==> config.mk <==
export PLATFORM = asap7
export DESIGN_NAME = ddr_data_burst_flat
export DESIGN_NICKNAME = d
export VERILOG_FILES = /design/src/rtl/ddr_data_burst_if.sv /design/src/rtl/ddr_data_burst.sv /design/src/flat_wrapper.sv
export SDC_FILE = /design/constraint.sdc
export NUM_CORES = 1
export LEC_CHECK = 0
export ABC_CLOCK_PERIOD_IN_PS = 470
export BUFFER_PORTS_ARGS = -buffer_cell BUFx4_ASAP7_75t_R
export CAP_MARGIN = 20
export CORE_AREA = 1 1 25.9 26.1
export CORNER = TC
export CTS_CLUSTER_DIAMETER = 50
export DETAILED_ROUTE_END_ITERATION = 10
export DIE_AREA = 0 0 26.9 27.1
export PLACE_DENSITY = 0.66
export SLEW_MARGIN = 10
export SYNTH_ARGS = -nofsm -noshare
export SYNTH_HDL_FRONTEND = slang
export SYNTH_SLANG_ARGS = --single-unit
==> constraint.sdc <==
# times in ps, capacitances in fF
create_clock -name CK_t -period 470 [get_ports CK_t]
set_clock_uncertainty 15 [all_clocks]
set_input_delay 94 -clock CK_t [delete_from_list [all_inputs] [get_ports CK_t]]
set_output_delay 94 -clock CK_t [all_outputs]
set_load 10 [all_outputs]
==> src/rtl/ddr_data_burst_if.sv <==
// Bus bundle for ddr_data_burst: rdy pulses, write FIFO port, DQ/DQS pins and read result.
interface ddr_data_burst_if #(
  parameter int unsigned DQ_WIDTH = 8,
  parameter int unsigned BL       = 8
);
  logic                   wr_rdy;
  logic                   rd_rdy;
  logic                   bc4;
  logic                   wr_push;
  logic [BL*DQ_WIDTH-1:0] wr_data;
  logic                   wr_full;
  logic [DQ_WIDTH-1:0]    dq_in;
  logic [DQ_WIDTH-1:0]    dq_out;
  logic                   dq_oe;
  logic                   dqs_t;
  logic                   dqs_c;
  logic                   dqs_oe;
  logic [BL*DQ_WIDTH-1:0] rd_data;
  logic                   rd_valid;
  logic                   data_idle;
  logic                   err;

  modport master (
    output wr_rdy, rd_rdy, bc4, wr_push, wr_data, dq_in,
    input  wr_full, dq_out, dq_oe, dqs_t, dqs_c, dqs_oe, rd_data, rd_valid, data_idle, err
  );

  modport slave (
    input  wr_rdy, rd_rdy, bc4, wr_push, wr_data, dq_in,
    output wr_full, dq_out, dq_oe, dqs_t, dqs_c, dqs_oe, rd_data, rd_valid, data_idle, err
  );
endinterface

==> src/rtl/ddr_data_burst.sv <==
// DQ/DQS burst engine: write-data FIFO with preamble/burst/postamble, read beat assembly.
// Burst chop (4-beat bursts requested via bc4) is compiled in when BC4_EN is defined.
module ddr_data_burst #(
  parameter int unsigned DQ_WIDTH    = 8,
  parameter int unsigned BL          = 8,
  parameter int unsigned WR_PRE      = 1,
  parameter int unsigned RD_PRE      = 1,
  parameter int unsigned WFIFO_DEPTH = 4
) (
  input  logic            CK_t,
  input  logic            reset_n,
  ddr_data_burst_if.slave bus
);
  localparam int unsigned BW = $clog2(BL) + 1;
  localparam int unsigned AW = (WFIFO_DEPTH > 1) ? $clog2(WFIFO_DEPTH) : 1;
  localparam int unsigned WW = BL * DQ_WIDTH;

  localparam logic [1:0]    WR_PRE_LAST = 2'(WR_PRE - 1);
  localparam logic [1:0]    RD_PRE_LAST = 2'(RD_PRE - 1);
  localparam logic [BW-1:0] LAST_FULL   = BW'(BL - 1);
  localparam logic [BW-1:0] LAST_BC4    = BW'(3);
  localparam logic [AW-1:0] PTR_LAST    = AW'(WFIFO_DEPTH - 1);
  localparam logic [AW:0]   CNT_FULL    = (AW + 1)'(WFIFO_DEPTH);

  typedef enum logic [1:0] {S_IDLE, S_PRE, S_BURST, S_POST} state_t;
  typedef enum logic {D_RD, D_WR} dir_t;

  state_t        r_state, w_state_nxt;
  dir_t          r_dir, w_dir_nxt;
  logic [1:0]    r_pre_cnt, w_pre_nxt;
  logic [BW-1:0] r_beat, w_beat_nxt;
  logic          r_bc4, w_bc4_nxt;
  logic          w_bc4_in;

  logic [WW-1:0] r_wbuf, w_wbuf_nxt;
  logic [WW-1:0] r_rd_cap, w_rd_cap;
  logic [WW-1:0] w_rd_word;

  logic [WW-1:0] r_fifo [WFIFO_DEPTH];
  logic [AW-1:0] r_wptr, r_rptr;
  logic [AW:0]   r_count, w_count_nxt;
  logic          w_push, w_pop, w_pop_ok, w_empty;

  logic          w_same, w_opp, w_pre_last;
  logic [BW-1:0] w_beat_last;
  logic          w_err, w_rd_done;
  logic          w_dq_oe_nxt, w_dqs_oe_nxt, w_dqs_t_nxt;
  logic [DQ_WIDTH-1:0] w_slot;

  logic [DQ_WIDTH-1:0] r_dq_out;
  logic          r_dq_oe, r_dqs_t, r_dqs_c, r_dqs_oe;
  logic [WW-1:0] r_rd_data;
  logic          r_rd_valid, r_idle, r_err, r_full;

`ifdef BC4_EN
  assign w_bc4_in = bus.bc4;
`else
  logic w_unused_bc4;
  assign w_bc4_in     = 1'b0;
  assign w_unused_bc4 = bus.bc4;
`endif

  assign w_empty     = (r_count == '0);
  assign w_push      = bus.wr_push && !r_full;
  assign w_pop_ok    = w_pop && !w_empty;
  assign w_count_nxt = r_count + (AW + 1)'(w_push) - (AW + 1)'(w_pop_ok);

  assign w_same      = (r_dir == D_WR) ? bus.wr_rdy : bus.rd_rdy;
  assign w_opp       = (r_dir == D_WR) ? bus.rd_rdy : bus.wr_rdy;
  assign w_pre_last  = (r_dir == D_WR) ? (r_pre_cnt == WR_PRE_LAST) : (r_pre_cnt == RD_PRE_LAST);
  assign w_beat_last = r_bc4 ? LAST_BC4 : LAST_FULL;

  always_comb begin
    w_state_nxt = r_state;
    w_dir_nxt   = r_dir;
    w_pre_nxt   = r_pre_cnt;
    w_beat_nxt  = r_beat;
    w_bc4_nxt   = r_bc4;
    w_pop       = 1'b0;
    w_err       = 1'b0;
    w_rd_done   = 1'b0;
    unique case (r_state)
      S_IDLE: begin
        if (bus.wr_rdy) begin
          w_state_nxt = S_PRE;
          w_dir_nxt   = D_WR;
          w_pre_nxt   = '0;
          w_bc4_nxt   = w_bc4_in;
          w_pop       = 1'b1;
          w_err       = bus.rd_rdy;
        end else if (bus.rd_rdy) begin
          w_state_nxt = S_PRE;
          w_dir_nxt   = D_RD;
          w_pre_nxt   = '0;
          w_bc4_nxt   = w_bc4_in;
        end
      end
      S_PRE: begin
        w_err = bus.wr_rdy | bus.rd_rdy;
        if (w_pre_last) begin
          w_state_nxt = S_BURST;
          w_beat_nxt  = '0;
        end else begin
          w_pre_nxt = r_pre_cnt + 2'd1;
        end
      end
      S_BURST: begin
        if (r_beat == w_beat_last) begin
          w_rd_done = (r_dir == D_RD);
          w_err     = w_opp;
          // Same-direction rdy on the final beat chains straight into the next burst.
          if (w_same) begin
            w_beat_nxt = '0;
            w_bc4_nxt  = w_bc4_in;
            w_pop      = (r_dir == D_WR);
          end else begin
            w_state_nxt = S_POST;
          end
        end else begin
          w_beat_nxt = r_beat + BW'(1);
          w_err      = bus.wr_rdy | bus.rd_rdy;
        end
      end
      S_POST: begin
        w_err = w_opp;
        if (w_same) begin
          w_state_nxt = S_BURST;
          w_beat_nxt  = '0;
          w_bc4_nxt   = w_bc4_in;
          w_pop       = (r_dir == D_WR);
        end else begin
          w_state_nxt = S_IDLE;
        end
      end
      default: w_state_nxt = S_IDLE;
    endcase
    if (w_pop && w_empty) w_err = 1'b1;
  end

  // Read capture, final word assembly and write beat selection.
  always_comb begin
    w_rd_cap   = r_rd_cap;
    w_wbuf_nxt = r_wbuf;
    w_slot     = '0;
    if (w_pop) w_wbuf_nxt = w_empty ? '0 : r_fifo[r_rptr];
    for (int unsigned k = 0; k < BL; k++) begin
      if (r_state == S_BURST && r_dir == D_RD && 32'(r_beat) == k)
        w_rd_cap[k*DQ_WIDTH +: DQ_WIDTH] = bus.dq_in;
    end
    w_rd_word = w_rd_cap;
    for (int unsigned k = 4; k < BL; k++) begin
      if (r_bc4) w_rd_word[k*DQ_WIDTH +: DQ_WIDTH] = '0;
    end
    for (int unsigned k = 0; k < BL; k++) begin
      if (32'(w_beat_nxt) == k) w_slot = w_wbuf_nxt[k*DQ_WIDTH +: DQ_WIDTH];
    end
  end

  // Pin values are derived from the next state so every output leaves a flop.
  assign w_dq_oe_nxt  = (w_state_nxt == S_BURST) && (w_dir_nxt == D_WR);
  assign w_dqs_oe_nxt = (w_state_nxt != S_IDLE) && (w_dir_nxt == D_WR);
  assign w_dqs_t_nxt  = w_dq_oe_nxt && !w_beat_nxt[0];

  always_ff @(posedge CK_t or negedge reset_n) begin
    if (!reset_n) begin
      r_state    <= S_IDLE;
      r_dir      <= D_RD;
      r_pre_cnt  <= '0;
      r_beat     <= '0;
      r_bc4      <= 1'b0;
      r_wbuf     <= '0;
      r_rd_cap   <= '0;
      r_wptr     <= '0;
      r_rptr     <= '0;
      r_count    <= '0;
      r_full     <= 1'b0;
      r_dq_out   <= '0;
      r_dq_oe    <= 1'b0;
      r_dqs_t    <= 1'b0;
      r_dqs_c    <= 1'b1;
      r_dqs_oe   <= 1'b0;
      r_rd_data  <= '0;
      r_rd_valid <= 1'b0;
      r_idle     <= 1'b1;
      r_err      <= 1'b0;
    end else begin
      r_state    <= w_state_nxt;
      r_dir      <= w_dir_nxt;
      r_pre_cnt  <= w_pre_nxt;
      r_beat     <= w_beat_nxt;
      r_bc4      <= w_bc4_nxt;
      r_wbuf     <= w_wbuf_nxt;
      r_rd_cap   <= w_rd_cap;
      if (w_push)   r_wptr <= (r_wptr == PTR_LAST) ? '0 : r_wptr + AW'(1);
      if (w_pop_ok) r_rptr <= (r_rptr == PTR_LAST) ? '0 : r_rptr + AW'(1);
      r_count    <= w_count_nxt;
      r_full     <= (w_count_nxt == CNT_FULL);
      r_dq_out   <= w_dq_oe_nxt ? w_slot : '0;
      r_dq_oe    <= w_dq_oe_nxt;
      r_dqs_t    <= w_dqs_t_nxt;
      r_dqs_c    <= ~w_dqs_t_nxt;
      r_dqs_oe   <= w_dqs_oe_nxt;
      if (w_rd_done) r_rd_data <= w_rd_word;
      r_rd_valid <= w_rd_done;
      r_idle     <= (w_state_nxt == S_IDLE);
      r_err      <= w_err;
    end
  end

  always_ff @(posedge CK_t) begin
    if (w_push) r_fifo[r_wptr] <= bus.wr_data;
  end

  assign bus.dq_out    = r_dq_out;
  assign bus.dq_oe     = r_dq_oe;
  assign bus.dqs_t     = r_dqs_t;
  assign bus.dqs_c     = r_dqs_c;
  assign bus.dqs_oe    = r_dqs_oe;
  assign bus.rd_data   = r_rd_data;
  assign bus.rd_valid  = r_rd_valid;
  assign bus.data_idle = r_idle;
  assign bus.err       = r_err;
  assign bus.wr_full   = r_full;
endmodule

==> src/flat_wrapper.sv <==
// flat-port wrapper written by rule: the top's interface ports become plain ports
module ddr_data_burst_flat 
#(
  parameter int unsigned DQ_WIDTH    = 8,
  parameter int unsigned BL          = 8,
  parameter int unsigned WR_PRE      = 1,
  parameter int unsigned RD_PRE      = 1,
  parameter int unsigned WFIFO_DEPTH = 4
)
  (CK_t, reset_n, bus_wr_rdy, bus_rd_rdy, bus_bc4, bus_wr_push, bus_wr_data, bus_dq_in, bus_wr_full, bus_dq_out, bus_dq_oe, bus_dqs_t, bus_dqs_c, bus_dqs_oe, bus_rd_data, bus_rd_valid, bus_data_idle, bus_err);
  ddr_data_burst_if #(.DQ_WIDTH(DQ_WIDTH), .BL(BL)) bus_i ();
  input  logic CK_t;
  input  logic reset_n;
  input wire logic [$bits(bus_i.wr_rdy)-1:0] bus_wr_rdy;
  input wire logic [$bits(bus_i.rd_rdy)-1:0] bus_rd_rdy;
  input wire logic [$bits(bus_i.bc4)-1:0] bus_bc4;
  input wire logic [$bits(bus_i.wr_push)-1:0] bus_wr_push;
  input wire logic [$bits(bus_i.wr_data)-1:0] bus_wr_data;
  input wire logic [$bits(bus_i.dq_in)-1:0] bus_dq_in;
  output wire logic [$bits(bus_i.wr_full)-1:0] bus_wr_full;
  output wire logic [$bits(bus_i.dq_out)-1:0] bus_dq_out;
  output wire logic [$bits(bus_i.dq_oe)-1:0] bus_dq_oe;
  output wire logic [$bits(bus_i.dqs_t)-1:0] bus_dqs_t;
  output wire logic [$bits(bus_i.dqs_c)-1:0] bus_dqs_c;
  output wire logic [$bits(bus_i.dqs_oe)-1:0] bus_dqs_oe;
  output wire logic [$bits(bus_i.rd_data)-1:0] bus_rd_data;
  output wire logic [$bits(bus_i.rd_valid)-1:0] bus_rd_valid;
  output wire logic [$bits(bus_i.data_idle)-1:0] bus_data_idle;
  output wire logic [$bits(bus_i.err)-1:0] bus_err;
  assign bus_i.wr_rdy = bus_wr_rdy;
  assign bus_i.rd_rdy = bus_rd_rdy;
  assign bus_i.bc4 = bus_bc4;
  assign bus_i.wr_push = bus_wr_push;
  assign bus_i.wr_data = bus_wr_data;
  assign bus_i.dq_in = bus_dq_in;
  assign bus_wr_full = bus_i.wr_full;
  assign bus_dq_out = bus_i.dq_out;
  assign bus_dq_oe = bus_i.dq_oe;
  assign bus_dqs_t = bus_i.dqs_t;
  assign bus_dqs_c = bus_i.dqs_c;
  assign bus_dqs_oe = bus_i.dqs_oe;
  assign bus_rd_data = bus_i.rd_data;
  assign bus_rd_valid = bus_i.rd_valid;
  assign bus_data_idle = bus_i.data_idle;
  assign bus_err = bus_i.err;
  ddr_data_burst #(.DQ_WIDTH(DQ_WIDTH), .BL(BL), .WR_PRE(WR_PRE), .RD_PRE(RD_PRE), .WFIFO_DEPTH(WFIFO_DEPTH)) u_core (.CK_t(CK_t), .reset_n(reset_n), .bus(bus_i));
endmodule
==> impl_metrics.tcl, run 1 <==
set metrics [dict create \
    maxCapViolations 0 \
    powerDensity_nw_per_um2 19260 \
    holdWs_ps 7.873 \
    dpl.hpwl_mm 4.041 \
    drtIter0Drc 511 \
    fill_cells 3122 \
    relSlewSlack 0.3835 \
    synth_area_leaders "DFFASRHQNx1 (27%), DFFHQNx1 (24%), AO21x1 (13%)" \
    synthesis.instances 2232 \
    cts_root_buffer "BUFx8" \
    endpoint_kind "flip-flop" \
    grt_max_degree 69 \
    hold-path-cell-count 2 \
    grt_use_total 0.09628 \
    cp_max_fo 9 \
    regArea_um2 156.5 \
    multiInputGateArea_um2 125.1 \
    dieHeight_um 27.10 \
    layout_min_cycle_time_ps 452.3 \
    ir_worst_vdd_uv 5000 \
    tns_ps 0 \
    grt_pass1_wl_mm 9.302 \
    htreeDepth 1 \
    crit_type "reg -> reg" \
    ys_seq_area_frac 0.5102 \
    cp-start-kind "flip-flop" \
    synth_flop_cell "DFFHQNx1" \
    rsz0062_at_grt "no" \
    hold_violations 0 \
    clock_sinks 472 \
    synthArstFlopShare 0.4576 \
    routed_via_density 7.085 \
    die_w_um 26.90 \
    port_buffers 156 \
    avgSynthCellArea_um2 0.1375 \
    final_max_slew_viol_count 0 \
    slowest_stage "DFFASRHQNx1" \
    final_cell_mix "AO21x1 (451), NOR2x1 (388), INVx1 (288)" \
    reg2reg_from "u_core.r_state[1]" \
    cp.required_ps 529 \
    crit_buf_inv 1 \
    path_cells "BUFx3, NOR2x2, OA211x2, AOI21x1, AOI221x1, NAND3x1, OA21x2, AND2x2, AO22x2" \
    setup_violations 0 \
    wl_mm 5.888 \
    cp-startpoint "u_core.r_state[1]" \
    insertedDiodeCount 0 \
    antenna_left 0 \
    route.detailed.drc 0 \
    post-cts-setup-buffer-count 0 \
    reg2reg_depth 9 \
    synth-seq-cells 472 \
    synth_top_area_frac 0.2669 \
    firstDrtPassIters 4 \
    clkLatencyLatePin_ps 101 \
    cts_tree "built" \
    cts_inserted_buffers 26 \
    final_util 0.5557 \
    synth.yosys.warnings 1 \
    fmax_ghz 2.211 \
    finalCritPeriodShare 0.9624 \
    ios 158 \
    netlist_area_um2 306.8 \
    layout-drive-gt1-share 0.1921 \
    path_depth 9 \
    tightest_slew_ps 197.3 \
    status "finished clean" \
    post-place-ws_ps 24.29 \
    crit_arrival_ps 511 \
    max_stage_delay_ps 78 \
    hp-start "bus_wr_data[9]" \
    core_area_um2 617.0 \
    yosysTopAreaCell "DFFASRHQNx1" \
    wl_per_cell_um 2.157 \
    netlist-cell-type-count 46 \
    mostFrequentLayoutCell "AO21x1" \
    syn_to_final_growth_pct 11.77 \
    hp-class "in -> reg" \
    cpLargestDelayFamily "compound AO/OA/AOI/OAI gates" \
    placementRows 92 \
    grt_pass1_vias 17572 \
    leakagePower_nw 245.4 \
    vias 19342 \
    clk_path_buf_depth 3 \
    start_util 0.4972 \
    path_clk_slew_ps 21 \
    routabilityCongestion 0.5887 \
    final_nets 2605 \
    die_area_um2 729.0 \
    timing.final.ws_setup_ps 17.67 \
    grt.overflow.total 0 \
]
## final cells by class
cell class | count | share of cell area
inverters | 293 | 0.03763
multi-input cells | 1307 | 0.3648
repair buffers | 210 | 0.06484
well taps | 184 | 0.01565
clock inverters | 8 | 0.001913
flip-flops and latches | 472 | 0.4565
clock buffers | 40 | 0.03117
tie cells | 216 | 0.02755
## logic make-up (layout without fill, tap and decap cells)
kind of cell / Yosys count / in the layout / share of synthesized area
compound gates: 714 / 714 / 0.2347
other cells: 1 / 216 / 0.0001426
fa+ha+maj: 1 / 1 / 0.0006653
simple gates: 586 / 586 / 0.1692
flops: 472 / 472 / 0.5102
xor+xnor: 6 / 6 / 0.003137
buf+inv: 452 / 551 / 0.08193
## cells in the mapped netlist, types with 2 or more instances
cell         number
AND2x2           11
AND3x1           10
AND4x1            6
AO21x1          451
AO221x2           9
AO222x2           5
AO22x1           42
AO22x2           24
AO31x2            2
AO32x1            6
AOI21x1          14
BUFx2           146
BUFx3             6
BUFx6f            4
BUFx8             3
DFFASRHQNx1     216
DFFHQNx1        256
INVx1           290
INVx2             3
NAND2x1         134
NAND3x1           2
NOR2x1          388
NOR2x2            2
OA211x2          70
OA21x2           75
OA221x2           4
OAI21x1           7
OR2x2            11
OR3x1            14
XNOR2x2           5
## where the power goes
part | total [mW] | internal, mW | switching (mW)
logic | 3.15 | 1.48 | 1.67
registers | 2.56 | 2.16 | 0.396
clock network | 0.898 | 0.484 | 0.414
total | 6.60 | 4.12 | 2.48
## metrics by stage
step | cell area, um2 | total power [mW] | instances
after floorplan | 316.2 | 5.257 | 2447
after CTS | 342.8 | 6.627 | 2729
after global routing | 342.9 | 6.829 | 2730
after detailed placement | 331.4 | 5.740 | 2680
final | 342.9 | 6.604 | 2730
after global placement | 331.4 | 5.704 | 2680
## final timing paths
check / end / slack, ps
max: u_core.bus.dq_out[0] / 18
min: u_core.r_fifo[2][9] / 8
max reg2reg: u_core.bus.dq_out[0] / 18
min reg2reg: u_core.bus.rd_data[57] / 42
max in group asynchronous: u_core.r_wbuf[48] / 285
min in group asynchronous: u_core.r_rd_cap[33] / 17
## per-layer routing
layer	wire length [um]	GRT usage	vias to the layer above
M6	0	0	0
M4	426	0.01967	119
M7	0	0	-
M1	-	-	7591
M5	156	0.01750	0
M2	2324	0.2286	10762
M3	2981	0.2031	870
## registers in the layout, indices dropped and copies added, names as in the netlist, 2 cells and up
register / cells
u_core.r_beat: 4
u_core.r_count: 3
u_core.r_wptr: 2
u_core.r_rd_cap: 56
u_core.r_rptr: 2
u_core.bus.rd_data: 64
u_core.r_pre_cnt: 2
u_core.r_wbuf: 64
u_core.bus.dq_out: 8
u_core.r_fifo: 256
u_core.r_state: 2
## worst register-to-register path: stages (launching register included)
cell and delay [ps]:
DFFASRHQNx1 78, BUFx3 39, NOR2x2 13, OA211x2 45, AOI21x1 26, AOI221x1 55, NAND3x1 79, OA21x2 41
AND2x2 20, AO22x2 21
## what timing repair did
item | in CTS | in global routing
endpoints found under the hold margin | 53 | 1
hold buffers | 1 | 1
gates resized for setup | 0 | 0
Note: power is estimated with default switching activity, not from simulation.
==> run 2: changes to the inputs <==
Settings changed: ABC_CLOCK_PERIOD_IN_PS 470 to 501, CAP_MARGIN 20 to 15.
Clock period 470 ps to 501 ps, I/O delays scaled along.
==> impl_metrics.tcl, run 2 (synthesis results as in run 1) <==
set metrics [dict create \
    fill_cells 3172 \
    antenna_left 0 \
    clk_path_buf_depth 3 \
    layout.cells.non_filler 2712 \
    wl_mm 5.883 \
    vias 19346 \
    post-cts-setup-buffer-count 0 \
    final_cell_mix "AO21x1 (451), NOR2x1 (388), INVx1 (288)" \
    tightest_slew_ps 213.2 \
    largest_register_ffs 256 \
    grt_max_degree 129 \
    htreeDepth 1 \
    clock_sinks 472 \
    layout-drive-gt1-share 0.1863 \
    reg2reg_from "u_core.r_state[0]" \
    placementRows 92 \
    final_nets 2587 \
    firstDrtPassIters 4 \
    fmax_ghz 2.121 \
    ir_worst_vdd_uv 4897 \
    path_clk_slew_ps 19 \
    dp_cells 2662 \
    crit_arrival_ps 530 \
    status "finished clean" \
    dpl.hpwl_mm 3.850 \
    hp-class "in -> async" \
    cp.required_ps 560 \
    leakagePower_nw 241.4 \
    port_buffers 156 \
    cp_max_fo 12 \
    ios 158 \
    dieHeight_um 27.10 \
    hold_violations 0 \
    routed_via_density 7.133 \
    cts_tree "built" \
    route.detailed.drc 0 \
    cp-start-kind "flip-flop" \
    grt.overflow.total 0 \
    layout_min_cycle_time_ps 471.5 \
    start_util 0.4972 \
    die_area_um2 729.0 \
    powerDensity_nw_per_um2 18020 \
    cp-startpoint "u_core.r_state[0]" \
    routabilityCongestion 0.5736 \
    final_max_slew_viol_count 0 \
    finalCritPeriodShare 0.9411 \
    endpoint_kind "flip-flop" \
    grt_use_total 0.09578 \
    cts_inserted_buffers 26 \
    syn_to_final_growth_pct 11.04 \
    grt_pass1_wl_mm 9.257 \
    rsz0062_at_grt "no" \
    clkLatencyLatePin_ps 101 \
    wl_per_cell_um 2.169 \
    mostFrequentLayoutCell "AO21x1" \
    top_register "u_core.r_fifo" \
    crit_type "reg -> reg" \
    tns_ps 0 \
    setup_violations 0 \
    drtIter0Drc 563 \
    core_area_um2 617.0 \
    die_w_um 26.90 \
    final_util 0.5521 \
    grt_pass1_vias 17514 \
    insertedDiodeCount 0 \
    maxCapViolations 0 \
    cts_root_buffer "BUFx8" \
    relSlewSlack 0.3336 \
]
## run 2: cell types whose count changed in the layout (fill, tap and decap cells not counted), sizes merged
cell / delta
BUF: -21
INV: +3
## run 2: power breakdown
part,switching (mW),total [mW],leakage (nW),internal [mW]
Clock,0.392,0.800,15.9,0.408
Combinational,1.56,2.94,129,1.38
Sequential,0.372,2.40,96.2,2.03
Total,2.32,6.14,241,3.82
## run 2: path summary, 6_finish.rpt
| path | to | slack [ps] | cells after the start |
|---|---|---|---|
| max | u_core.bus.dq_out[3] | 30 | 9 |
| min | u_core.bus.rd_data[49] | 5 | 2 |
| max reg2reg | u_core.bus.dq_out[3] | 30 | 9 |
| min reg2reg | u_core.bus.rd_data[63] | 42 | 1 |
| max in group asynchronous | u_core.r_rd_cap[51] | 315 | 3 |
| min in group CK_t | u_core.r_fifo[0][59] | 15 | 2 |
## run 2: metrics by stage
step	total power, mW	hold slack (ps)	cell area, um2	worst slack, ps
6_report	6.139	4.924	340.6	29.52
5_1_grt	6.348	1.936	340.6	20.96
4_1_cts	6.150	7.410	340.2	39.37
3_5_place_dp	5.360	42.93	329.6	49.66
3_3_place_gp	5.330	42.87	329.6	52.58
2_1_floorplan	4.931	41.09	316.2	96.21
## run 2: repair_timing
action                                  in CTS  in global routing
hold endpoints to repair                    24                  0
hold buffers                                 1                  0
endpoints found under the setup margin       0                  0
gates resized for setup                      0                  0
## run 2: final cells by class
type	instances	area [um2]	area share
Inverter	293	12.90	0.03788
Multi-Input combinational cell	1307	125.1	0.3672
Timing Repair Buffer	192	20.79	0.06103
Tap cell	184	5.365	0.01575
Clock inverter	11	0.9185	0.002696
Tie cell	216	9.448	0.02773
Sequential cell	472	156.5	0.4595
Clock buffer	37	9.608	0.02821
## run 2: routing by layer
layer / part of all wire / routed length, um / global-route usage
M7: 0 / 0 / 0
M6: 0 / 0 / 0
M5: 0.026 / 152 / 0.01629
M4: 0.074 / 433 / 0.01878
M3: 0.50 / 2945 / 0.2006
M2: 0.40 / 2352 / 0.2310
## run 2: critical path, stage by stage (launching register included)
cell and delay, ps:
DFFASRHQNx1 93, INVx2 40, OR4x1 43, OA31x2 32, AND2x2 36, INVx2 31
AND3x1 63, AO222x2 46, OR2x2 19, OA221x2 21
==> run 3: changes to the inputs <==
Settings changed: ABC_AREA set to 1, CORE_AREA 1 1 25.9 26.1 to 1 1 23.3 29.1, DIE_AREA 0 0 26.9 27.1 to 0 0 24.3 30.1.
==> impl_metrics.tcl, run 3 <==
set metrics [dict create \
    die_w_um 24.30 \
    cp_max_fo 11 \
    grt_pass1_vias 17707 \
    place_area_um2 331.5 \
    routabilityCongestion 0.5631 \
    netlist_area_um2 307.2 \
    htreeDepth 1 \
    leakagePower_nw 256.3 \
    grt_max_degree 131 \
    fmax_ghz 2.153 \
    ys_seq_area_frac 0.5095 \
    final_nets 2537 \
    synth_top_area_frac 0.2665 \
    mostFrequentLayoutCell "AO21x1" \
    wl_per_cell_um 2.216 \
    maxCapViolations 0 \
    cts_root_buffer "BUFx8" \
    hp-class "in -> async" \
    core_area_um2 618.7 \
    grt_use_total 0.09762 \
    route.detailed.drc 0 \
    r2r-end "u_core.bus.dq_out[1]" \
    reg2reg_from "u_core.r_beat[0]" \
    cp.required_ps 559 \
    synth_flop_cell "DFFHQNx1" \
    cp-startpoint "u_core.r_beat[0]" \
    syn_to_final_growth_pct 11.34 \
    synth_area_leaders "DFFASRHQNx1 (27%), DFFHQNx1 (24%), AO21x1 (11%)" \
    rsz0062_at_grt "no" \
    endpoint_kind "flip-flop" \
    die_area_um2 731.4 \
    setup_violations 0 \
    dieHeight_um 30.10 \
    placementRows 103 \
    reg2reg_depth 14 \
    crit_arrival_ps 523 \
    layout-drive-gt1-share 0.2415 \
    yosysTopAreaCell "DFFASRHQNx1" \
    antenna_left 0 \
    use_m4 0.01835 \
    finalCritPeriodShare 0.9271 \
    path_clk_slew_ps 17 \
    synth_common_cells "AO21x1 (396), DFFHQNx1 (256), OA21x2 (251)" \
    netlist-cell-type-count 36 \
    routed_via_density 7.081 \
    clock_sinks 472 \
    clkLatencyLatePin_ps 98 \
    holdWs_ps 4.104 \
    layout.cells.non_filler 2682 \
    cts_tree "built" \
    cp-start-kind "flip-flop" \
    relSlewSlack 0.3449 \
    timing.final.ws_setup_ps 36.52 \
    multiInputGateArea_um2 129.8 \
    slowest_stage "DFFASRHQNx1" \
    synth.yosys.warnings 1 \
    crit_type "reg -> reg" \
    fill_cells 3158 \
    dpl.hpwl_mm 4.018 \
    synth-seq-cells 472 \
    regArea_um2 156.5 \
    synth.most_common_cell "AO21x1" \
    final_cell_mix "AO21x1 (396), DFFHQNx1 (256), OA21x2 (251)" \
    crit_buf_inv 3 \
    use_m3 0.2069 \
    avgSynthCellArea_um2 0.1415 \
    hold_violations 0 \
    drtIter0Drc 420 \
    tightest_slew_ps 209.6 \
    firstDrtPassIters 4 \
    powerDensity_nw_per_um2 17640 \
    busiest_layer "M2" \
    top_register "u_core.r_fifo" \
    dp_cells 2636 \
    ir_worst_vdd_uv 5324 \
    use_m2 0.2335 \
    layout_min_cycle_time_ps 464.5 \
    path_cells "NOR2x2, INVx1, NOR2x1, NAND2x1, AOI21x1, NOR2x1, NAND2x1, INVx2, NAND2x2, INVx2, NAND2x1, NAND3x1, NOR2x1, AOI21x1" \
    fin_area_um2 342.1 \
    synthArstFlopShare 0.4576 \
    max_stage_delay_ps 95 \
    final_util 0.5529 \
    grt_pass1_wl_mm 9.358 \
    clk_path_buf_depth 3 \
    ios 158 \
    status "finished clean" \
    wl_mm 5.943 \
    post-place-ws_ps 45.99 \
    grt.overflow.total 0 \
    final_max_slew_viol_count 0 \
    start_util 0.4965 \
    cpLargestDelayFamily "simple AND/OR/NAND/NOR gates" \
    tns_ps 0 \
    cts_inserted_buffers 25 \
    r2r_setup_slack_ps 37 \
    finalPower_mw 6.035 \
    vias 18992 \
    insertedDiodeCount 0 \
    largest_register_ffs 256 \
    port_buffers 156 \
    synthesis.instances 2171 \
]
-- run 3: cell count changes after synthesis, moves of 11 or more --
cell     previous run  this run
AO22x2             24         0
AO21x1            451       396
INVx1             290       174
OR2x2              11         0
OAI22x1             1        57
OAI21x1             7        27
OA211x2            70         1
AO22x1             42         5
BUFx2             146       132
NOR2x1            388       217
OA21x2             75       251
NAND2x1           134       244
AND2x2             11        67
AND3x1             10        30
-- run 3: worst max path at each step --
stage / cells past startpoint / to
floorplan: 13 / u_core.bus.dq_out[0]
global placement: 14 / u_core.bus.dq_out[1]
detailed placement: 14 / u_core.bus.dq_out[1]
CTS: 14 / u_core.bus.dq_out[1]
global route: 14 / u_core.bus.dq_out[1]
finish: 14 / u_core.bus.dq_out[1]
-- run 3: cell families (layout without fill, tap and decap cells) --
group           after synthesis  in the layout  share of synthesized area
compound gates              760            760                     0.2454
flops                       472            472                     0.5095
other cells                   1            216                  0.0001424
simple gates                587            587                     0.1727
buf+inv                     343            433                    0.06791
fa+ha+maj                     1              1                  0.0006644
xor+xnor                      7              7                   0.003654
-- run 3: layer usage --
metal,wire (um),share of wire
M6,0,0
M7,0,0
M4,456,0.077
M3,2995,0.50
M2,2356,0.40
M5,134,0.023
-- run 3: cell type report --
| class | count | share of cell area |
|---|---|---|
| tie cells | 216 | 0.02762 |
| inverters | 187 | 0.02481 |
| flip-flops and latches | 472 | 0.4576 |
| clock buffers | 39 | 0.02924 |
| well taps | 206 | 0.01756 |
| clock inverters | 6 | 0.001534 |
| multi-input cells | 1355 | 0.3794 |
| repair buffers | 201 | 0.06223 |
-- run 3: power by group --
| part | switching, mW | internal [mW] | total, mW |
|---|---|---|---|
| combinational | 1.57 | 1.37 | 2.94 |
| sequential | 0.319 | 1.97 | 2.29 |
| clock | 0.381 | 0.423 | 0.804 |
-- run 3: repair_timing --
| item | in CTS | in global routing |
|---|---|---|
| endpoints found under the hold margin | 24 | 0 |
| hold buffers | 1 | 0 |
| gates resized for setup | 0 | 0 |
| endpoints found under the setup margin | 0 | 0 |
| setup buffers | 0 | 0 |
